--- src/rtl/ps2_pkg.sv ---
// Shared PS/2 definitions: sequencer states, status codes, frame layout
// constants, keyboard command bytes and the parity helper.
package ps2_pkg;

    typedef enum logic [2:0] {
        IDLE      = 3'd0,
        INHIBIT   = 3'd1,
        RELEASE   = 3'd2,
        SHIFT     = 3'd3,
        WAIT_IDLE = 3'd4,
        DONE      = 3'd5,
        ERR       = 3'd6
    } tx_state_t;

    typedef enum logic [1:0] {
        ERR_OK      = 2'd0,
        ERR_NOACK   = 2'd1,
        ERR_TIMEOUT = 2'd2
    } tx_err_t;

    // Frame layout: start, 8 data bits LSB first, odd parity, stop, device ACK.
    localparam int DATA_BITS = 8;
    localparam int ACK_EDGE  = 11;

    // Keyboard command bytes.
    localparam logic [7:0] CMD_SET_LED = 8'hED;
    localparam logic [7:0] CMD_ENABLE  = 8'hF4;
    localparam logic [7:0] CMD_RESET   = 8'hFF;

    // Odd parity bit: makes the total count of ones over data + parity odd.
    function automatic logic odd_parity(input logic [7:0] d);
        return ~^d;
    endfunction

endpackage

--- src/rtl/ps2_host_tx_if.sv ---
// Command-side handshake between the game FSM and the PS/2 transmitter.
interface ps2_host_tx_if;

    logic [7:0] tx_data;
    logic       tx_valid;
    logic       tx_ready;
    logic       busy;
    logic       tx_done;
    logic [1:0] tx_err;

    modport master (
        output tx_data,
        output tx_valid,
        input  tx_ready,
        input  busy,
        input  tx_done,
        input  tx_err
    );

    modport slave (
        input  tx_data,
        input  tx_valid,
        output tx_ready,
        output busy,
        output tx_done,
        output tx_err
    );

endinterface

--- src/rtl/ps2_line_sync.sv ---
// PS/2 line conditioner: two-flop synchronizer, run-length deglitch filter
// and a one-cycle falling-edge pulse on the filtered level. The filtered
// level only moves after FILTER_LEN consecutive samples disagree with it,
// so a pin edge shows up on fall 2 + FILTER_LEN cycles later.
module ps2_line_sync #(
    parameter int FILTER_LEN = 4
) (
    input  logic clk,
    input  logic rst,
    input  logic pin,
    output logic level,
    output logic fall
);

    localparam int RUN_W = (FILTER_LEN > 1) ? $clog2(FILTER_LEN + 1) : 1;
    localparam logic [RUN_W-1:0] RUN_LAST = RUN_W'(FILTER_LEN - 1);

    logic             meta_r;
    logic             sync_r;
    logic             level_r;
    logic             fall_r;
    logic [RUN_W-1:0] run_r;

    // Bring the raw pin into the clock domain; idle bus level is high.
    always_ff @(posedge clk or negedge rst) begin
        if (!rst) begin
            meta_r <= 1'b1;
            sync_r <= 1'b1;
        end else begin
            meta_r <= pin;
            sync_r <= meta_r;
        end
    end

    // Accept a new level only after a full run of disagreeing samples.
    always_ff @(posedge clk or negedge rst) begin
        if (!rst) begin
            level_r <= 1'b1;
            fall_r  <= 1'b0;
            run_r   <= {RUN_W{1'b0}};
        end else if (sync_r == level_r) begin
            fall_r  <= 1'b0;
            run_r   <= {RUN_W{1'b0}};
        end else if (run_r == RUN_LAST) begin
            level_r <= sync_r;
            fall_r  <= ~sync_r;
            run_r   <= {RUN_W{1'b0}};
        end else begin
            fall_r  <= 1'b0;
            run_r   <= run_r + RUN_W'(1);
        end
    end

    assign level = level_r;
    assign fall  = fall_r;

endmodule

--- src/rtl/ps2_host_tx.sv ---
// Host-to-device PS/2 transmitter. Inhibits the bus, issues request-to-send,
// shifts a command byte out on device clock falls, checks the device ACK and
// reports a one-cycle status pulse. All pin enables are registered.
module ps2_host_tx
    import ps2_pkg::*;
#(
    parameter int INHIBIT_CYCLES = 10000,
    parameter int START_TIMEOUT  = 1500000,
    parameter int PACKET_TIMEOUT = 200000,
    parameter int FILTER_LEN     = 4
) (
    input  logic         clk,
    input  logic         rst,
    ps2_host_tx_if.slave tx,
    input  logic         ps2_clk_in,
    input  logic         ps2_data_in,
    output logic         ps2_clk_oe,
    output logic         ps2_data_oe
);

    localparam int MAX_ST  = (START_TIMEOUT > PACKET_TIMEOUT) ? START_TIMEOUT : PACKET_TIMEOUT;
    localparam int MAX_ALL = (MAX_ST > INHIBIT_CYCLES) ? MAX_ST : INHIBIT_CYCLES;
    localparam int CNT_W   = $clog2(MAX_ALL + 1);

    localparam logic [CNT_W-1:0] CNT_ZERO   = {CNT_W{1'b0}};
    localparam logic [CNT_W-1:0] CNT_MAX    = {CNT_W{1'b1}};
    localparam logic [CNT_W-1:0] INH_LAST   = CNT_W'(INHIBIT_CYCLES - 1);
    localparam logic [CNT_W-1:0] INH_START  = CNT_W'(INHIBIT_CYCLES - 2);
    localparam logic [CNT_W-1:0] START_LAST = CNT_W'(START_TIMEOUT - 1);
    localparam logic [CNT_W-1:0] PKT_LAST   = CNT_W'(PACKET_TIMEOUT - 1);
    localparam logic [3:0]       EDGE_DATA  = 4'(DATA_BITS);
    localparam logic [3:0]       EDGE_STOP  = 4'(DATA_BITS + 1);
    localparam logic [3:0]       EDGE_ACK   = 4'(ACK_EDGE - 1);

    tx_state_t        state_r;
    tx_err_t          err_r;
    logic [7:0]       data_r;
    logic             parity_r;
    logic [CNT_W-1:0] cnt_r;
    logic [CNT_W-1:0] pkt_r;
    logic [CNT_W-1:0] cnt_inc_s;
    logic [CNT_W-1:0] pkt_inc_s;
    logic [3:0]       edge_r;
    logic             tx_ready_r;
    logic             busy_r;
    logic             done_r;
    logic             clk_oe_r;
    logic             data_oe_r;
    logic             dmeta_r;
    logic             dsync_r;
    logic             clk_level_s;
    logic             clk_fall_s;

    // Deglitched device clock with falling-edge pulse.
    ps2_line_sync #(
        .FILTER_LEN (FILTER_LEN)
    ) u_clk_sync (
        .clk   (clk),
        .rst   (rst),
        .pin   (ps2_clk_in),
        .level (clk_level_s),
        .fall  (clk_fall_s)
    );

    // Two-flop synchronizer for the data pin; only the ACK and idle checks read it.
    always_ff @(posedge clk or negedge rst) begin
        if (!rst) begin
            dmeta_r <= 1'b1;
            dsync_r <= 1'b1;
        end else begin
            dmeta_r <= ps2_data_in;
            dsync_r <= dmeta_r;
        end
    end

    // Saturating next values for the phase timer and the packet timer.
    always_comb begin
        cnt_inc_s = cnt_r;
        pkt_inc_s = pkt_r;
        if (cnt_r != CNT_MAX) begin
            cnt_inc_s = cnt_r + CNT_W'(1);
        end else begin
            cnt_inc_s = cnt_r;
        end
        if (pkt_r != CNT_MAX) begin
            pkt_inc_s = pkt_r + CNT_W'(1);
        end else begin
            pkt_inc_s = pkt_r;
        end
    end

    // Transfer sequencer: request-to-send, bit shifting, ACK check and status.
    always_ff @(posedge clk or negedge rst) begin
        if (!rst) begin
            state_r    <= IDLE;
            err_r      <= ERR_OK;
            data_r     <= 8'h00;
            parity_r   <= 1'b0;
            cnt_r      <= CNT_ZERO;
            pkt_r      <= CNT_ZERO;
            edge_r     <= 4'd0;
            tx_ready_r <= 1'b1;
            busy_r     <= 1'b0;
            done_r     <= 1'b0;
            clk_oe_r   <= 1'b0;
            data_oe_r  <= 1'b0;
        end else begin
            case (state_r)
                IDLE: begin
                    done_r    <= 1'b0;
                    err_r     <= ERR_OK;
                    data_oe_r <= 1'b0;
                    if (tx.tx_valid) begin
                        data_r     <= tx.tx_data;
                        parity_r   <= odd_parity(tx.tx_data);
                        cnt_r      <= CNT_ZERO;
                        edge_r     <= 4'd0;
                        tx_ready_r <= 1'b0;
                        busy_r     <= 1'b1;
                        clk_oe_r   <= 1'b1;
                        state_r    <= INHIBIT;
                    end else begin
                        tx_ready_r <= 1'b1;
                        busy_r     <= 1'b0;
                        clk_oe_r   <= 1'b0;
                    end
                end
                INHIBIT: begin
                    // Clock held low throughout; data joins it on the last cycle as the start bit.
                    cnt_r <= cnt_inc_s;
                    if (cnt_r == INH_LAST) begin
                        clk_oe_r  <= 1'b0;
                        data_oe_r <= 1'b1;
                        cnt_r     <= CNT_ZERO;
                        state_r   <= RELEASE;
                    end else if (cnt_r == INH_START) begin
                        clk_oe_r  <= 1'b1;
                        data_oe_r <= 1'b1;
                    end else begin
                        clk_oe_r  <= 1'b1;
                        data_oe_r <= 1'b0;
                    end
                end
                RELEASE: begin
                    clk_oe_r <= 1'b0;
                    if (clk_fall_s) begin
                        edge_r    <= 4'd1;
                        pkt_r     <= CNT_ZERO;
                        data_oe_r <= ~data_r[0];
                        state_r   <= SHIFT;
                    end else if (cnt_r == START_LAST) begin
                        done_r    <= 1'b1;
                        err_r     <= ERR_TIMEOUT;
                        data_oe_r <= 1'b0;
                        state_r   <= ERR;
                    end else begin
                        cnt_r     <= cnt_inc_s;
                        data_oe_r <= 1'b1;
                    end
                end
                SHIFT: begin
                    // edge_r holds the number of falls seen so far.
                    pkt_r <= pkt_inc_s;
                    if (pkt_r == PKT_LAST) begin
                        done_r    <= 1'b1;
                        err_r     <= ERR_TIMEOUT;
                        data_oe_r <= 1'b0;
                        state_r   <= ERR;
                    end else if (clk_fall_s) begin
                        edge_r <= edge_r + 4'd1;
                        if (edge_r < EDGE_DATA) begin
                            data_oe_r <= ~data_r[edge_r[2:0]];
                        end else if (edge_r == EDGE_DATA) begin
                            data_oe_r <= ~parity_r;
                        end else if (edge_r == EDGE_STOP) begin
                            data_oe_r <= 1'b0;
                        end else if (edge_r == EDGE_ACK && !dsync_r) begin
                            data_oe_r <= 1'b0;
                            state_r   <= WAIT_IDLE;
                        end else begin
                            done_r    <= 1'b1;
                            err_r     <= ERR_NOACK;
                            data_oe_r <= 1'b0;
                            state_r   <= ERR;
                        end
                    end else begin
                        state_r <= SHIFT;
                    end
                end
                WAIT_IDLE: begin
                    // Device must release both lines before the packet timer runs out.
                    pkt_r     <= pkt_inc_s;
                    clk_oe_r  <= 1'b0;
                    data_oe_r <= 1'b0;
                    if (pkt_r == PKT_LAST) begin
                        done_r  <= 1'b1;
                        err_r   <= ERR_TIMEOUT;
                        state_r <= ERR;
                    end else if (clk_level_s && dsync_r) begin
                        done_r  <= 1'b1;
                        err_r   <= ERR_OK;
                        state_r <= DONE;
                    end else begin
                        state_r <= WAIT_IDLE;
                    end
                end
                DONE, ERR: begin
                    done_r     <= 1'b0;
                    err_r      <= ERR_OK;
                    tx_ready_r <= 1'b1;
                    busy_r     <= 1'b0;
                    clk_oe_r   <= 1'b0;
                    data_oe_r  <= 1'b0;
                    state_r    <= IDLE;
                end
                default: begin
                    done_r     <= 1'b0;
                    err_r      <= ERR_OK;
                    tx_ready_r <= 1'b1;
                    busy_r     <= 1'b0;
                    clk_oe_r   <= 1'b0;
                    data_oe_r  <= 1'b0;
                    state_r    <= IDLE;
                end
            endcase
        end
    end

    assign tx.tx_ready = tx_ready_r;
    assign tx.busy     = busy_r;
    assign tx.tx_done  = done_r;
    assign tx.tx_err   = err_r;
    assign ps2_clk_oe  = clk_oe_r;
    assign ps2_data_oe = data_oe_r;

endmodule

--- src/flat_wrapper.sv ---
// flat-port wrapper written by rule: the top's interface ports become plain ports
module ps2_host_tx_flat import ps2_pkg::*;
#(
    parameter int INHIBIT_CYCLES = 10000,
    parameter int START_TIMEOUT  = 1500000,
    parameter int PACKET_TIMEOUT = 200000,
    parameter int FILTER_LEN     = 4
)
  (clk, rst, ps2_clk_in, ps2_data_in, ps2_clk_oe, ps2_data_oe, tx_tx_data, tx_tx_valid, tx_tx_ready, tx_busy, tx_tx_done, tx_tx_err);
  ps2_host_tx_if tx_i ();
  input  logic clk;
  input  logic rst;
  input  logic ps2_clk_in;
  input  logic ps2_data_in;
  output logic ps2_clk_oe;
  output logic ps2_data_oe;
  input wire logic [$bits(tx_i.tx_data)-1:0] tx_tx_data;
  input wire logic [$bits(tx_i.tx_valid)-1:0] tx_tx_valid;
  output wire logic [$bits(tx_i.tx_ready)-1:0] tx_tx_ready;
  output wire logic [$bits(tx_i.busy)-1:0] tx_busy;
  output wire logic [$bits(tx_i.tx_done)-1:0] tx_tx_done;
  output wire logic [$bits(tx_i.tx_err)-1:0] tx_tx_err;
  assign tx_i.tx_data = tx_tx_data;
  assign tx_i.tx_valid = tx_tx_valid;
  assign tx_tx_ready = tx_i.tx_ready;
  assign tx_busy = tx_i.busy;
  assign tx_tx_done = tx_i.tx_done;
  assign tx_tx_err = tx_i.tx_err;
  ps2_host_tx #(.INHIBIT_CYCLES(INHIBIT_CYCLES), .START_TIMEOUT(START_TIMEOUT), .PACKET_TIMEOUT(PACKET_TIMEOUT), .FILTER_LEN(FILTER_LEN)) u_core (.clk(clk), .rst(rst), .tx(tx_i), .ps2_clk_in(ps2_clk_in), .ps2_data_in(ps2_data_in), .ps2_clk_oe(ps2_clk_oe), .ps2_data_oe(ps2_data_oe));
endmodule
--- config.mk ---
export PLATFORM = ihp-sg13g2
export DESIGN_NAME = ps2_host_tx_flat
export DESIGN_NICKNAME = d
export VERILOG_FILES = /design/src/rtl/ps2_pkg.sv /design/src/rtl/ps2_host_tx_if.sv /design/src/rtl/ps2_line_sync.sv /design/src/rtl/ps2_host_tx.sv /design/src/flat_wrapper.sv
export SDC_FILE = /design/constraint.sdc
export NUM_CORES = 1
export LEC_CHECK = 0
export BUFFER_PORTS_ARGS = -buffer_cell sg13g2_buf_2
export CORE_MARGIN = 20
export CORE_UTILIZATION = 50
export DETAILED_ROUTE_END_ITERATION = 8
export PLACE_DENSITY = 0.81
export RECOVER_POWER = 100
export SYNTH_ARGS = -nofsm -noshare
export SYNTH_HDL_FRONTEND = slang
export SYNTH_SLANG_ARGS = --single-unit
--- constraint.sdc ---
create_clock -name clk -period 2.7 [get_ports clk]
set_input_delay 0.54 -clock clk [delete_from_list [all_inputs] [get_ports clk]]
set_output_delay 0.54 -clock clk [all_outputs]
set_load 0.02 [all_outputs]
* Yosys cells after proc, flatten, opt, wreduce, memory -nomap -nowiden *
Index checks and enable logic that the tools add are counted.

operators by class
  add/subtract/negate cells = 4
  magnitude comparators = 2
  equal/unequal tests = 34
  mux-type cells = 70
  bitwise logic cells = 6
  reduce and logical (&&, ||, !) cells = 17

operator list
  cell                                                                      number
  21-bit 2-to-1 mux                                                         7
  21-bit one-hot mux with 3 select lines                                    1
  21-bit by 1-bit adder with 21-bit output (second input constant)          2
  21-bit by 14-bit equality test with 1-bit output (second input constant)  2
  21-bit != test (second input constant)                                    2
  21-bit one-hot mux with 2 select lines                                    1
  3-bit 2-to-1 mux                                                          12
  1-bit 2-to-1 mux                                                          25
  2-bit 2-to-1 mux                                                          11
  21-bit by 18-bit equality test with 1-bit output (second input constant)  1
  21-bit equality test (second input constant)                              1
  3-bit by 2-bit != test with 1-bit output (second input constant)          6
  4-bit 2-to-1 mux                                                          4
  3-bit one-hot mux with 5 select lines                                     1
  4-bit equality test (second input constant)                               3
  2-bit != test (second input constant)                                     6
  4-bit by 3-bit != test with 1-bit output (second input constant)          3
  4-bit one-hot mux with 3 select lines                                     1
  3-bit by 2-bit equality test with 1-bit output (second input constant)    3
  9-bit AND reduction                                                       1
  2-bit one-hot mux with 4 select lines                                     1
  8-bit XNOR reduction                                                      1
  2-bit by 1-bit != test with 1-bit output (second input constant)          3
  1-bit inverter                                                            6
  other kinds (24)                                                          29

storage, ports and cells
  bits in registers = 74
  input bits = 13
  output and inout bits = 7
  word-level logic and storage cells = 152

* Depth between registers and ports, before layout *
Gate-level depths: netlist (run 1).

  depth after elaboration = 9
  depth in mapped cells = 10
  gate-level depth less buffers = 6

* Hierarchy *
Synthesis (run 1) repeated with hierarchy kept, for this count alone.

second synthesis, totals
  cell total of the unflattened synthesis = 500
  area, all modules = 7,808.6 µm²

by module, submodules not included
  module         times used  cells an instance  area each (µm²)  sequential area each (µm²)
  ps2_host_tx    1           480                7,342.3          3,282.2
  ps2_line_sync  1           20                 466.3            342.9

* Least setup slack after synthesis (run 1) *
Ideal clock, no wire load.

  kind = register to register
  start = register u_core.pkt_r[0]
  end = register u_core.state_r[0]
  library setup time = 122 ps
  arrival time = 1,395 ps
  required time = 2,578 ps
  slack = 1,183 ps
  cell stages (with the launch flop) = 9
  path buffers = 2
  clock period less this slack = 1,517 ps
  path through = dfrbpq_1 buf_8 nand3_1 buf_2 nor4_1 a21oi_1 and2_1 a221oi_1 mux2_1

on the way
  longest elaborated chain between the ends = 3
  elaborated cells between the ends (all ways) = 8
  those cells by class = eq/ne: 4; mux: 3; reduce/logical: 1

ends and longest elaborated chain
  what                                                                                           line                                    RTL
  start, declared                                                                                ps2_host_tx.sv:40                       logic [CNT_W-1:0] pkt_r;
  start signal, assigned                                                                         ps2_host_tx.sv:163                      pkt_r <= pkt_inc_s;
  start signal, assigned                                                                         ps2_host_tx.sv:192                      pkt_r <= pkt_inc_s;
  21-bit by 18-bit equality test with 1-bit output (*)                                           ps2_host_tx.sv:164, ps2_host_tx.sv:195
  4-bit by 3-bit != test with 1-bit output (no line) (tied with other cells)                     --
  6-bit AND reduction (no line) / 3-bit one-hot mux with 5 select lines (equally long branches)  --
  end signal, assigned                                                                           ps2_host_tx.sv:168                      state_r <= ERR;
  end signal, assigned                                                                           ps2_host_tx.sv:198                      state_r <= ERR;
  end signal, assigned                                                                           ps2_host_tx.sv:202                      state_r <= DONE;
  end, declared                                                                                  ps2_host_tx.sv:35                       tx_state_t state_r;

Mark *: on every way between the ends. The rest lies on a longest branch, timed or not.
A chain may end at the register's enable or synchronous reset.

* Worst setup path in the final report (run 1) *
  start = register u_core.pkt_r[0]
  end = register u_core.pkt_r[15]

on the way
  longest elaborated chain between the ends = 3
  elaborated cells between the ends (all ways) = 6
  those cells by class = add/sub: 1; eq/ne: 2; mux: 2; reduce/logical: 1

ends and longest elaborated chain
  what                                                                                  line
  21-bit by 1-bit adder with 21-bit output / 21-bit != test (equally long branches)     ps2_host_tx.sv:86, ps2_host_tx.sv:85
  21-bit 2-to-1 mux / 2-bit by 1-bit != test with 1-bit output (equally long branches)  --
  21-bit one-hot mux with 2 select lines / 3-bit AND reduction (equally long branches)  --

Several ways; a longest one is shown, not always the timed one. The select of a mux whose other input is x is not followed.

==> results by group, run 1 <==
STA
  – WHS: about 190 ps
  – Slew Limit Fails: 0
  – Final hold vios: 0
  – Final setup viols: 0
  – Setup total negative slack: 0 ps
  – Final setup margin: 547.7 ps
  – Rel. slew slack: 0.8365
  – Pins over their fanout limit: 1
  – Period utilisation layout: 0.7971
  – Unrepaired setup endpoints after global routing: no
  – FMAX: approximately 460 MHz
  – Clock skew: 3.432 ps
  – Crit path time final: 2152 ps
  – Worst slew pin tran: 410.0 ps

Placement
  – Pre-CTS setup slack: 586.0 ps
  – IO Port Bufs: 19
  – Dpl hpwl: 9798 µm
  – Final GP Congestion: 0.4683
  – Dpl cell area: 0.007875 mm²

Die
  – DIE AREA: approximately 0.027 mm²
  – Core Region: ~0.015 mm²
  – Die X: 165.0 µm
  – FP Rows: 32
  – Tapcells: 0
  – # IOs: 20
  – Initial Utilization: 0.5174
  – Die extent in y: approximately 160 µm

Clocking
  – Post_cts resized: 0
  – CTS root buffer: buf_4
  – Hold_buf cts: 0
  – Post-CTS Setup Repair Bufs: 0
  – Worst-Skew Late Latency: 330 ps
  – CTS H-tree lvls: 4
  – Clk buf depth: 2
  – Clk slew on worst S/H paths: roughly 30 ps
  – TritonCTS clock tree: done
  – CTS sink count: 74
  – CTS Buf Count: 17

Logic synthesis
  – Synthesized area: 0.007811 mm²
  – Post-synthesis sequential area ratio: 0.4641
  – Warnings, synthesis: 1
  – Post-synthesis xor/xnor area fraction: 0.01673
  – Post-synthesis register bit count: 74
  – Syn_nets: about 530
  – Simple-Gate Fraction of Synth Area: 0.2520
  – Post-synthesis mux area share: 0.04228
  – Syn Area/Cell: between 15 and 20 µm²
  – Area fraction in compound gates after synthesis: 0.1628
  – Gate Count Post-Synth: between 500 and 600
  – Synth cell types: 31
  – Largest family of logic cells by synthesized area: simple AND/OR/NAND/NOR gates

Status
  – Failing checks: max-fanout violations
  – Status: finished with violations

Route
  – Metal3 routed WL: 5564 µm
  – Antenna viol nets, final: 0
  – Metal4 WL: 551 µm
  – DR vias: 3736
  – DRC viols: 0
  – Vias per Instance: 6.805
  – Number of iterations in the first detailed-routing pass: 4
  – Drt wl/cell: approximately 24 µm
  – Total routed wirelength: 12980 µm
  – Iter 0 DRT Violations: 280
  – Metal2 wire length: 6843 µm

Global route
  – First-pass GRT wire length: between 20000 and 25000 µm
  – Largest net degree at the start of global routing: 17
  – Initial antenna violation count: 0
  – Gr usage total: 0.06738
  – GRT Residual Overflow: 0
  – Vias in the first global route: 3633

Critical path
  – Critical path launch point type: flip-flop
  – Critical path type: reg -> reg
  – Worst path cell trace: nand3_1 -> nor4_2 -> nand4_1 -> o21ai_1 -> buf_1 -> o21ai_1 -> o21ai_1
  – Critical Path Fanout Max: 8
  – Worst Setup EP: u_core.pkt_r[15]
  – Most frequent cell on the critical path: o21ai_1
  – Crit. End Element: flip-flop
  – Reg2reg setup slack: around 550 ps
  – Reg2reg end: u_core.pkt_r[15]
  – Slowest-stage cell, CP: o21ai_1
  – Path depth of the worst reg2reg path: 7
  – CP arrival: ~2400 ps
  – Reg2reg start: u_core.pkt_r[0]
  – CP required: 2900 ps
  – Worst setup path start: u_core.pkt_r[0]
  – Slowest stage delay, CP: 410 ps

Finish
  – Register area: 0.003625 mm²
  – Ant. Diodes: 0
  – Fin util: 0.5488
  – Fillers: about 840
  – Finished Cell Area: 0.008285 mm²
  – Layout area overhead: 6.063%
  – Nets: 558
  – Multi-input logic area: 0.003701 mm²
  – Share of cells above drive strength 1: 0.05464

Power
  – Power Density: between 400 and 500 mW/mm²
  – Peak VDD IR: 5.987 mV
  – LEAKAGE: 463.6 nW

Flow run
  – Max cap viols: 0

Worst hold path
  – Hold crit path type: reg -> reg
critical path, delay by kind of cell, from the launching register on:
family	cells	cell delay (ps)
AO/OA/AOI/OAI	3	560
buffers and inverters	1	260
flip-flops	1	260
AND/OR/NAND/NOR	3	950
cell usage in the layout (no fill, tap or decap):
cell,Yosys,layout
nand2b_1,14,14
a221oi_1,2,2
buf_2,11,11
nor2b_1,10,10
xor2_1,1,1
nor4_2,2,2
inv_1,25,31
buf_4,1,1
a21o_1,5,5
nand3_1,31,31
a21oi_1,32,32
or3_1,3,3
xnor2_1,8,8
mux4_1,2,2
nor3_1,7,7
buf_1,29,41
dfrbpq_1,74,74
nand3b_1,9,9
and4_1,8,8
or2_1,7,7
buf_8,1,16
nand2_1,41,41
or4_1,2,2
nor2_1,43,43
and3_1,2,2
o21ai_1,86,86
and2_1,14,14
nor4_1,10,10
nand4_1,12,12
mux2_1,14,14
a22oi_1,10,10
power by group:
part / switching [W] / internal [W]
clock network: 0.000295 / 0.000453
registers: 0.000144 / 0.00181
logic: 0.000572 / 0.000359
how the worst min path moves through the flow:
stage,depth (start not counted),startpoint,slack (ps),to
global placement,0,u_core.u_clk_sync.meta_r,180,u_core.u_clk_sync.sync_r
global route,0,u_core.u_clk_sync.meta_r,200,u_core.u_clk_sync.sync_r
CTS,0,u_core.u_clk_sync.meta_r,200,u_core.u_clk_sync.sync_r
finish,0,u_core.u_clk_sync.meta_r,190,u_core.u_clk_sync.sync_r
floorplan,0,u_core.dmeta_r,180,u_core.dsync_r
detailed placement,0,u_core.u_clk_sync.meta_r,190,u_core.u_clk_sync.sync_r
cell usage after synthesis (all sizes together):
library cell,n,share of area
nand4,12,0.017
mux2,14,0.033
mux4,2,0.0098
nand3b,9,0.015
nor2b,10,0.012
and2,14,0.016
xnor2,8,0.015
nor2,43,0.040
nor3,7,0.0081
xor2,1,0.0019
and4,8,0.015
nand3,31,0.036
a21oi,32,0.037
and3,2,0.0033
dfrbpq,74,0.46
nor4,12,0.020
inv,25,0.017
or3,3,0.0049
a221oi,2,0.0037
a22oi,10,0.014
nand2,41,0.038
o21ai,86,0.10
a21o,5,0.0081
nand2b,14,0.016
buf,42,0.045
or2,7,0.0081
or4,2,0.0037
per-layer routing:
metal | share of wire | global-route usage | up-vias
Metal3 | 0.43 | 0.1058 | 110
Metal2 | 0.53 | 0.1711 | 1703
Metal1 | - | - | 1920
Metal4 | 0.042 | 0 | 3
Metal5 | 0.0017 | 0 | -
sequential cells by signal (all words and copies together) (netlist names), 2 cells and up:
name                     flops
u_core.cnt_r                21
u_core.u_clk_sync.run_r      3
u_core.pkt_r                21
u_core.state_r               3
u_core.data_r                8
u_core.edge_r                4
u_core.tx.tx_err             2
final cells by class:
cell class / count / share of cell area
repair buffers: 52 / 0.04796
flip-flops and latches: 74 / 0.4376
inverters: 25 / 0.01643
clock inverters: 6 / 0.003942
multi-input cells: 375 / 0.4468
clock buffers: 17 / 0.04731
logic make-up (layout without fill, tap and decap cells):
group,after synthesis,count (layout)
AND/OR/NAND/NOR,215,215
AO/OA/AOI/OAI,135,135
flip-flops,74,74
buffers and inverters,67,100
multiplexers,16,16
XOR/XNOR,9,9
through the flow:
stage	cells	power [W]
after CTS	549	0.003656
after global placement	526	0.002845
after floorplan	516	0.002667
after global routing	549	0.003824
final	549	0.003634
after detailed placement	526	0.002896
No activity file was read; power rests on OpenSTA's default activity.
==> inputs of run 2 (changes only) <==
Settings changed: ABC_AREA set to 1.
Clock period 2.7 ns to 2.2 ns, I/O delays scaled along.
==> run 2 against run 1 <==
The flow still finishes with violations (max-fanout violations). Critical endpoint is now u_core.pkt_r[13]. Fmax rose by 3.5%. Core utilization rose by 1.4 points. Cell count rose by 11%. Combinational power rose by 32%. Highest routed layer unchanged. Global-route usage rose by 0.11 points. Clock-buffer cell count did not move.
==> results by group, run 2 <==
Status
  – Status: finished with violations
  – Failing checks: max-fanout violations

Logic synthesis
  – Post-synthesis register bit count: 74
  – Post-synthesis sequential area ratio: 0.4658
  – Synth cell types: 29
  – Syn_nets: 565
  – Gate Count Post-Synth: approximately 550
  – Synth top area share: 0.4658
  – Synthesized area: 0.007782 mm²
  – Top-count cell post-synth: nand2_1
  – Area leader, netlist: dfrbpq_1
  – Synth Flop Type: dfrbpq_1
  – Warnings, synthesis: 1
  – Syn Area/Cell: 14.10 µm²
  – Most frequent cells after synthesis: nand2_1 (123), dfrbpq_1 (74), inv_1 (67)
  – Ranking of synthesized cells by area: dfrbpq_1 (47%), nand2_1 (11%), nor2_1 (5.0%)

Clocking
  – Clk buf depth: 2
  – CTS H-tree lvls: 4
  – Hold_buf cts: 0
  – CTS root buffer: buf_4
  – Worst-Skew Late Latency: around 330 ps
  – CTS sink count: 74
  – CTS Buf Count: 17
  – TritonCTS clock tree: done
  – Clk slew on worst S/H paths: roughly 30 ps

STA
  – Final hold vios: 0
  – Period utilisation layout: 0.9456
  – Slew Limit Fails: 0
  – Crit path time final: roughly 2100 ps
  – Rel. slew slack: 0.8755
  – Pins over their fanout limit: 1
  – Final setup margin: around 120 ps
  – FMAX: around 480 MHz
  – Clock skew: 7.498 ps
  – Final setup viols: 0
  – Worst slew pin tran: around 310 ps

Die
  – # IOs: 20
  – Die X: 164.8 µm
  – FP Rows: 32
  – Die extent in y: 164.8 µm
  – Core Region: 0.01504 mm²
  – DIE AREA: 0.02714 mm²
  – Initial Utilization: 0.5175
  – Tapcells: 0

Finish
  – Registers with the most flip-flops: u_core.cnt_r (21), u_core.pkt_r (21), u_core.data_r (8)
  – Fillers: 812
  – Commonest non-fill, non-tap cells in the layout: nand2_1 (122), dfrbpq_1 (74), inv_1 (73)
  – Commonest non-fill, non-tap cell in the layout: nand2_1
  – Ant. Diodes: 0
  – Cell Count, Final, Fillers Out: 612
  – Finished Cell Area: 0.008461 mm²
  – Layout area overhead: 8.720%
  – Share of cells above drive strength 1: 0.1258
  – Nets: 621

Critical path
  – CP required: 2410 ps
  – Critical path type: reg -> reg
  – Critical Path Fanout Max: 7
  – CP arrival: approximately 2300 ps
  – Crit. End Element: flip-flop
  – Critical path launch point type: flip-flop

Power
  – Peak VDD IR: ~7.4 mV
  – LEAKAGE: 456.4 nW
  – Total power: 0.004475 W
  – Power Density: 528.9 mW/mm²

Route
  – Vias per Instance: ~6.2
  – Total routed wirelength: 13160 µm
  – DR vias: 3794
  – Antenna viol nets, final: 0
  – Iter 0 DRT Violations: 237
  – DRC viols: 0
  – Drt wl/cell: around 22 µm
  – Number of iterations in the first detailed-routing pass: 4

Worst hold path
  – Hold crit path type: reg -> reg

Global route
  – GRT Residual Overflow: 0
  – Largest net degree at the start of global routing: 17
  – Vias in the first global route: roughly 3700
  – First-pass GRT wire length: 21880 µm
  – Gr usage total: 0.06846
  – Initial antenna violation count: 0

Placement
  – Pre-CTS setup slack: 42.21 ps
  – Cells after DPL: 587
  – Final GP Congestion: 0.4658
  – Dpl cell area: 0.008002 mm²
  – IO Port Bufs: 19
  – Dpl hpwl: 10030 µm

Flow run
  – Max cap viols: 0
==> run 2: cell types whose count changed in the layout (fill, tap and decap cells not counted), sizes merged, moves of 9 or more <==
| cell | previous run | this run |
|---|---|---|
| a21oi | 32 | 12 |
| inv | 31 | 74 |
| xnor2 | 8 | 17 |
| and2 | 14 | 0 |
| o21ai | 86 | 21 |
| nand2 | 41 | 157 |
| nor3 | 7 | 33 |
| nor2 | 43 | 57 |
==> run 2: kinds of logic (layout without fill, tap and decap cells) <==
kind of cell,after synthesis,in the layout,synth area share
compound gates,42,42,0.05315
xor+xnor,20,20,0.03731
buf+inv,88,148,0.07601
flops,74,74,0.4658
mux,7,7,0.01632
simple gates,321,321,0.3514
==> run 2: worst paths after layout <==
check / depth (start not counted) / slack (ps) / to / startpoint
worst max-delay path: 13 / 120 / u_core.pkt_r[13] / u_core.pkt_r[0]
worst max register to register: 13 / 120 / u_core.pkt_r[13] / u_core.pkt_r[0]
min in group asynchronous: 1 / 390 / u_core.data_r[0] / rst
max in group asynchronous: 3 / 1280 / u_core.pkt_r[8] / rst
worst min register to register: 0 / 190 / u_core.u_clk_sync.sync_r / u_core.u_clk_sync.meta_r
worst min-delay path: 0 / 190 / u_core.u_clk_sync.sync_r / u_core.u_clk_sync.meta_r
==> run 2: worst max-delay path, cell delays in order, from the launching register on <==
cell      delay (ps)
dfrbpq_1         220
nand2_1          110
nor3_2           130
nand4_1          180
nor3_2           140
nand4_1          170
nor3_2           140
nand3_1          170
nor3_2           130
nand3_1          140
buf_1            140
buf_1            160
nand3_1           80
nand2_1           60
==> run 2: where the power goes <==
part / internal (W) / switching (W)
combinational: 0.000424 / 0.000807
clock: 0.000555 / 0.000362
sequential: 0.00220 / 0.000127
total: 0.00318 / 0.00130
==> run 2: metal layers <==
metal,global-route usage,wire length (µm)
Metal2,0.1763,7168
Metal3,0.1055,5449
Metal4,0.0001693,531
Metal5,0,13
==> run 2: final cells by class <==
type / count / area [µm²] / share of cell area
sequential: 74 / 3625 / 0.4285
multi-input combinational: 390 / 3598 / 0.4253
timing repair buffer: 57 / 440.9 / 0.05211
clock buffer: 17 / 391.9 / 0.04632
inverter: 68 / 372.0 / 0.04396
clock inverter: 6 / 32.66 / 0.003860
==> run 2: timing repair <==
action                     CTS  global route
hold endpoints to repair     0             0
gates resized for setup      1             5
setup buffers                0             2
pin swaps                    0             1
setup endpoints to repair    7            31
==> run 2: stage by stage <==
| stage | hold WS [ps] | utilization | setup TNS [ps] |
|---|---|---|---|
| floorplan | 183.6 | - | 0 |
| global route | 184.5 | 0.5626 | -220.5 |
| global placement | 186.3 | 0.5321 | 0 |
| finish | 194.6 | 0.5626 | 0 |
| detailed placement | 185.9 | 0.5321 | 0 |
| CTS | 194.9 | 0.5608 | 0 |
==> inputs of run 3 (changes only) <==
Settings changed: CORE_UTILIZATION 50 to 45, PLACE_DENSITY 0.81 to 0.75.
==> run 3 against run 2 <==
Non-clock buffer count stayed put. Cell count is the same. Global-route usage is 0.80 points lower. Routed wire length is 4.4% lower. Fmax is 0.33% higher. Largest cell class unchanged. Cell area did not move. Die area is 8.4% higher. Register-to-register slack about the same. Worst setup slack better by 6.9 ps. Critical path type unchanged. Clock power is 0.7% lower. The run still ends with max-fanout violations unresolved. Clock skew is 2.7 ps higher. Sequential share of layout area did not move.
==> results by group, run 3 (synthesized netlist as in run 2, its figures left out) <==
Clocking
  – CTS sink count: 74
  – CTS Buf Count: 17
  – Worst-Skew Late Latency: between 300 and 400 ps
  – CTS root buffer: buf_4
  – CTS H-tree lvls: 4
  – Clk slew on worst S/H paths: roughly 30 ps
  – TritonCTS clock tree: done
  – Clk buf depth: 2

Route
  – Antenna viol nets, final: 0
  – Number of iterations in the first detailed-routing pass: 4
  – DRC viols: 0
  – DR vias: roughly 3600
  – Iter 0 DRT Violations: 139
  – Drt wl/cell: 20.57 µm
  – Vias per Instance: 5.943
  – Total routed wirelength: 12590 µm

Critical path
  – Reg2reg start: u_core.pkt_r[0]
  – Critical path type: reg -> reg
  – Critical Path Fanout Max: 7
  – Slowest-stage cell, CP: dfrbpq_1
  – CP arrival: 2290 ps
  – CP top delay family: simple AND/OR/NAND/NOR gates
  – Path depth of the worst reg2reg path: 13
  – Worst path cell trace: nand2_1 -> nor3_2 -> nand4_1 -> nor3_2 -> nand4_1 -> nor3_2 -> nand3_1 -> nor3_2 -> nand3_1 -> buf_1 -> buf_1 -> nand3_1 -> nand2_1
  – CP required: 2420 ps
  – Slowest stage delay, CP: 220 ps
  – Critical path launch point type: flip-flop
  – Most frequent cell on the critical path: nor3_2
  – WP buf/inv: 2
  – Worst setup path start: u_core.pkt_r[0]
  – Crit. End Element: flip-flop
  – Stages on worst setup path: 13

Finish
  – Finished Cell Area: 0.008461 mm²
  – Multi-input logic area: 0.003587 mm²
  – Commonest non-fill, non-tap cell in the layout: nand2_1
  – Cell Count, Final, Fillers Out: 612
  – Layout area overhead: 8.720%
  – Share of cells above drive strength 1: 0.1209
  – Ant. Diodes: 0
  – Nets: 621
  – Registers with the most flip-flops: u_core.cnt_r (21), u_core.pkt_r (21), u_core.data_r (8)
  – Register area: between 0.003 and 0.004 mm²
  – Commonest non-fill, non-tap cells in the layout: nand2_1 (125), dfrbpq_1 (74), inv_1 (73)
  – Fillers: ~970

STA
  – Rel. slew slack: 0.8653
  – Final hold vios: 0
  – Setup total negative slack: 0 ps
  – Clock skew: just over 10 ps
  – Period utilisation layout: 0.9424
  – Slew Limit Fails: 0
  – Final setup viols: 0
  – Worst slew pin tran: 337.7 ps
  – FMAX: 482.3 MHz
  – Crit path time final: 2073 ps
  – Pins over their fanout limit: 1

Die
  – DIE AREA: ~0.03 mm²
  – Die extent in y: 171.5 µm
  – Initial Utilization: 0.4621
  – # IOs: 20
  – Die X: 171.5 µm
  – FP Rows: 34
  – Core Region: 0.01684 mm²
  – Tapcells: 0

Status
  – Failing checks: max-fanout violations
  – Status: finished with violations

Power
  – LEAKAGE: around 560 nW
  – Peak VDD IR: 5.405 mV
  – Power Density: around 520 mW/mm²

Global route
  – Largest net degree at the start of global routing: 17
  – First-pass GRT wire length: 21010 µm
  – Initial antenna violation count: 0
  – Gr usage total: 0.06049
  – GRT Residual Overflow: 0
  – Vias in the first global route: 3653

Worst hold path
  – Hold depth: 0
  – Min-delay src: u_core.u_clk_sync.meta_r
  – Hold crit path type: reg -> reg

Placement
  – Cells after DPL: roughly 600
  – Final GP Congestion: approximately 0.48
  – Dpl hpwl: 9568 µm
  – IO Port Bufs: 19
  – Dpl cell area: 0.007994 mm²

Flow run
  – Max cap viols: 0
==> run 3: changes by cell type in the layout (fill, tap and decap cells not counted) <==
cell     before  now
nand2_1     122  125
nand2_2      35   32
buf_4         1    3
buf_2        15   13
==> run 3: final timing paths <==
path | end | slack, ps
worst max-delay path | u_core.pkt_r[11] | 130
min in group asynchronous | u_core.cnt_r[7] | 440
max in group asynchronous | u_core.u_clk_sync.run_r[0] | 1100
worst min register to register | u_core.u_clk_sync.sync_r | 200
worst min-delay path | u_core.u_clk_sync.sync_r | 200
worst max register to register | u_core.pkt_r[11] | 130
==> run 3: metrics by stage <==
step / hold slack (ps) / total power, W / utilization / setup WS (ps)
finish: 196.1 / 0.004440 / 0.5024 / 126.6
CTS: 200.4 / 0.004484 / 0.4999 / 9.147
global route: 179.9 / 0.004692 / 0.5024 / -21.14
detailed placement: 189.8 / 0.003564 / 0.4747 / 16.98
global placement: 183.9 / 0.003522 / 0.4747 / 175.4
floorplan: 183.6 / 0.003229 / - / 212.1
==> run 3: where the power goes <==
part	internal, W	switching, W
logic	0.000412	0.000795
registers	0.00220	0.000123
clock network	0.000555	0.000355
==> run 3: final cells by class <==
cell class                 count  share of cell area
clock buffer                  17             0.04632
inverter                      68             0.04396
timing repair buffer          57             0.05340
multi-input combinational    390              0.4240
sequential                    74              0.4285
clock inverter                 6            0.003860
==> run 3: timing repair <==
item | 4_1_cts | 5_1_grt
setup buffers | 0 | 5
gates resized for setup | 0 | 5
hold buffers | 0 | 0
endpoints found under the setup margin | 0 | 28
==> run 3: layer usage <==
layer	wire [µm]	up-vias	GRT usage
Metal1	-	1947	-
Metal2	6818	1626	0.1494
Metal3	5488	64	0.09831
Metal4	280	0	0
Metal5	0	-	0
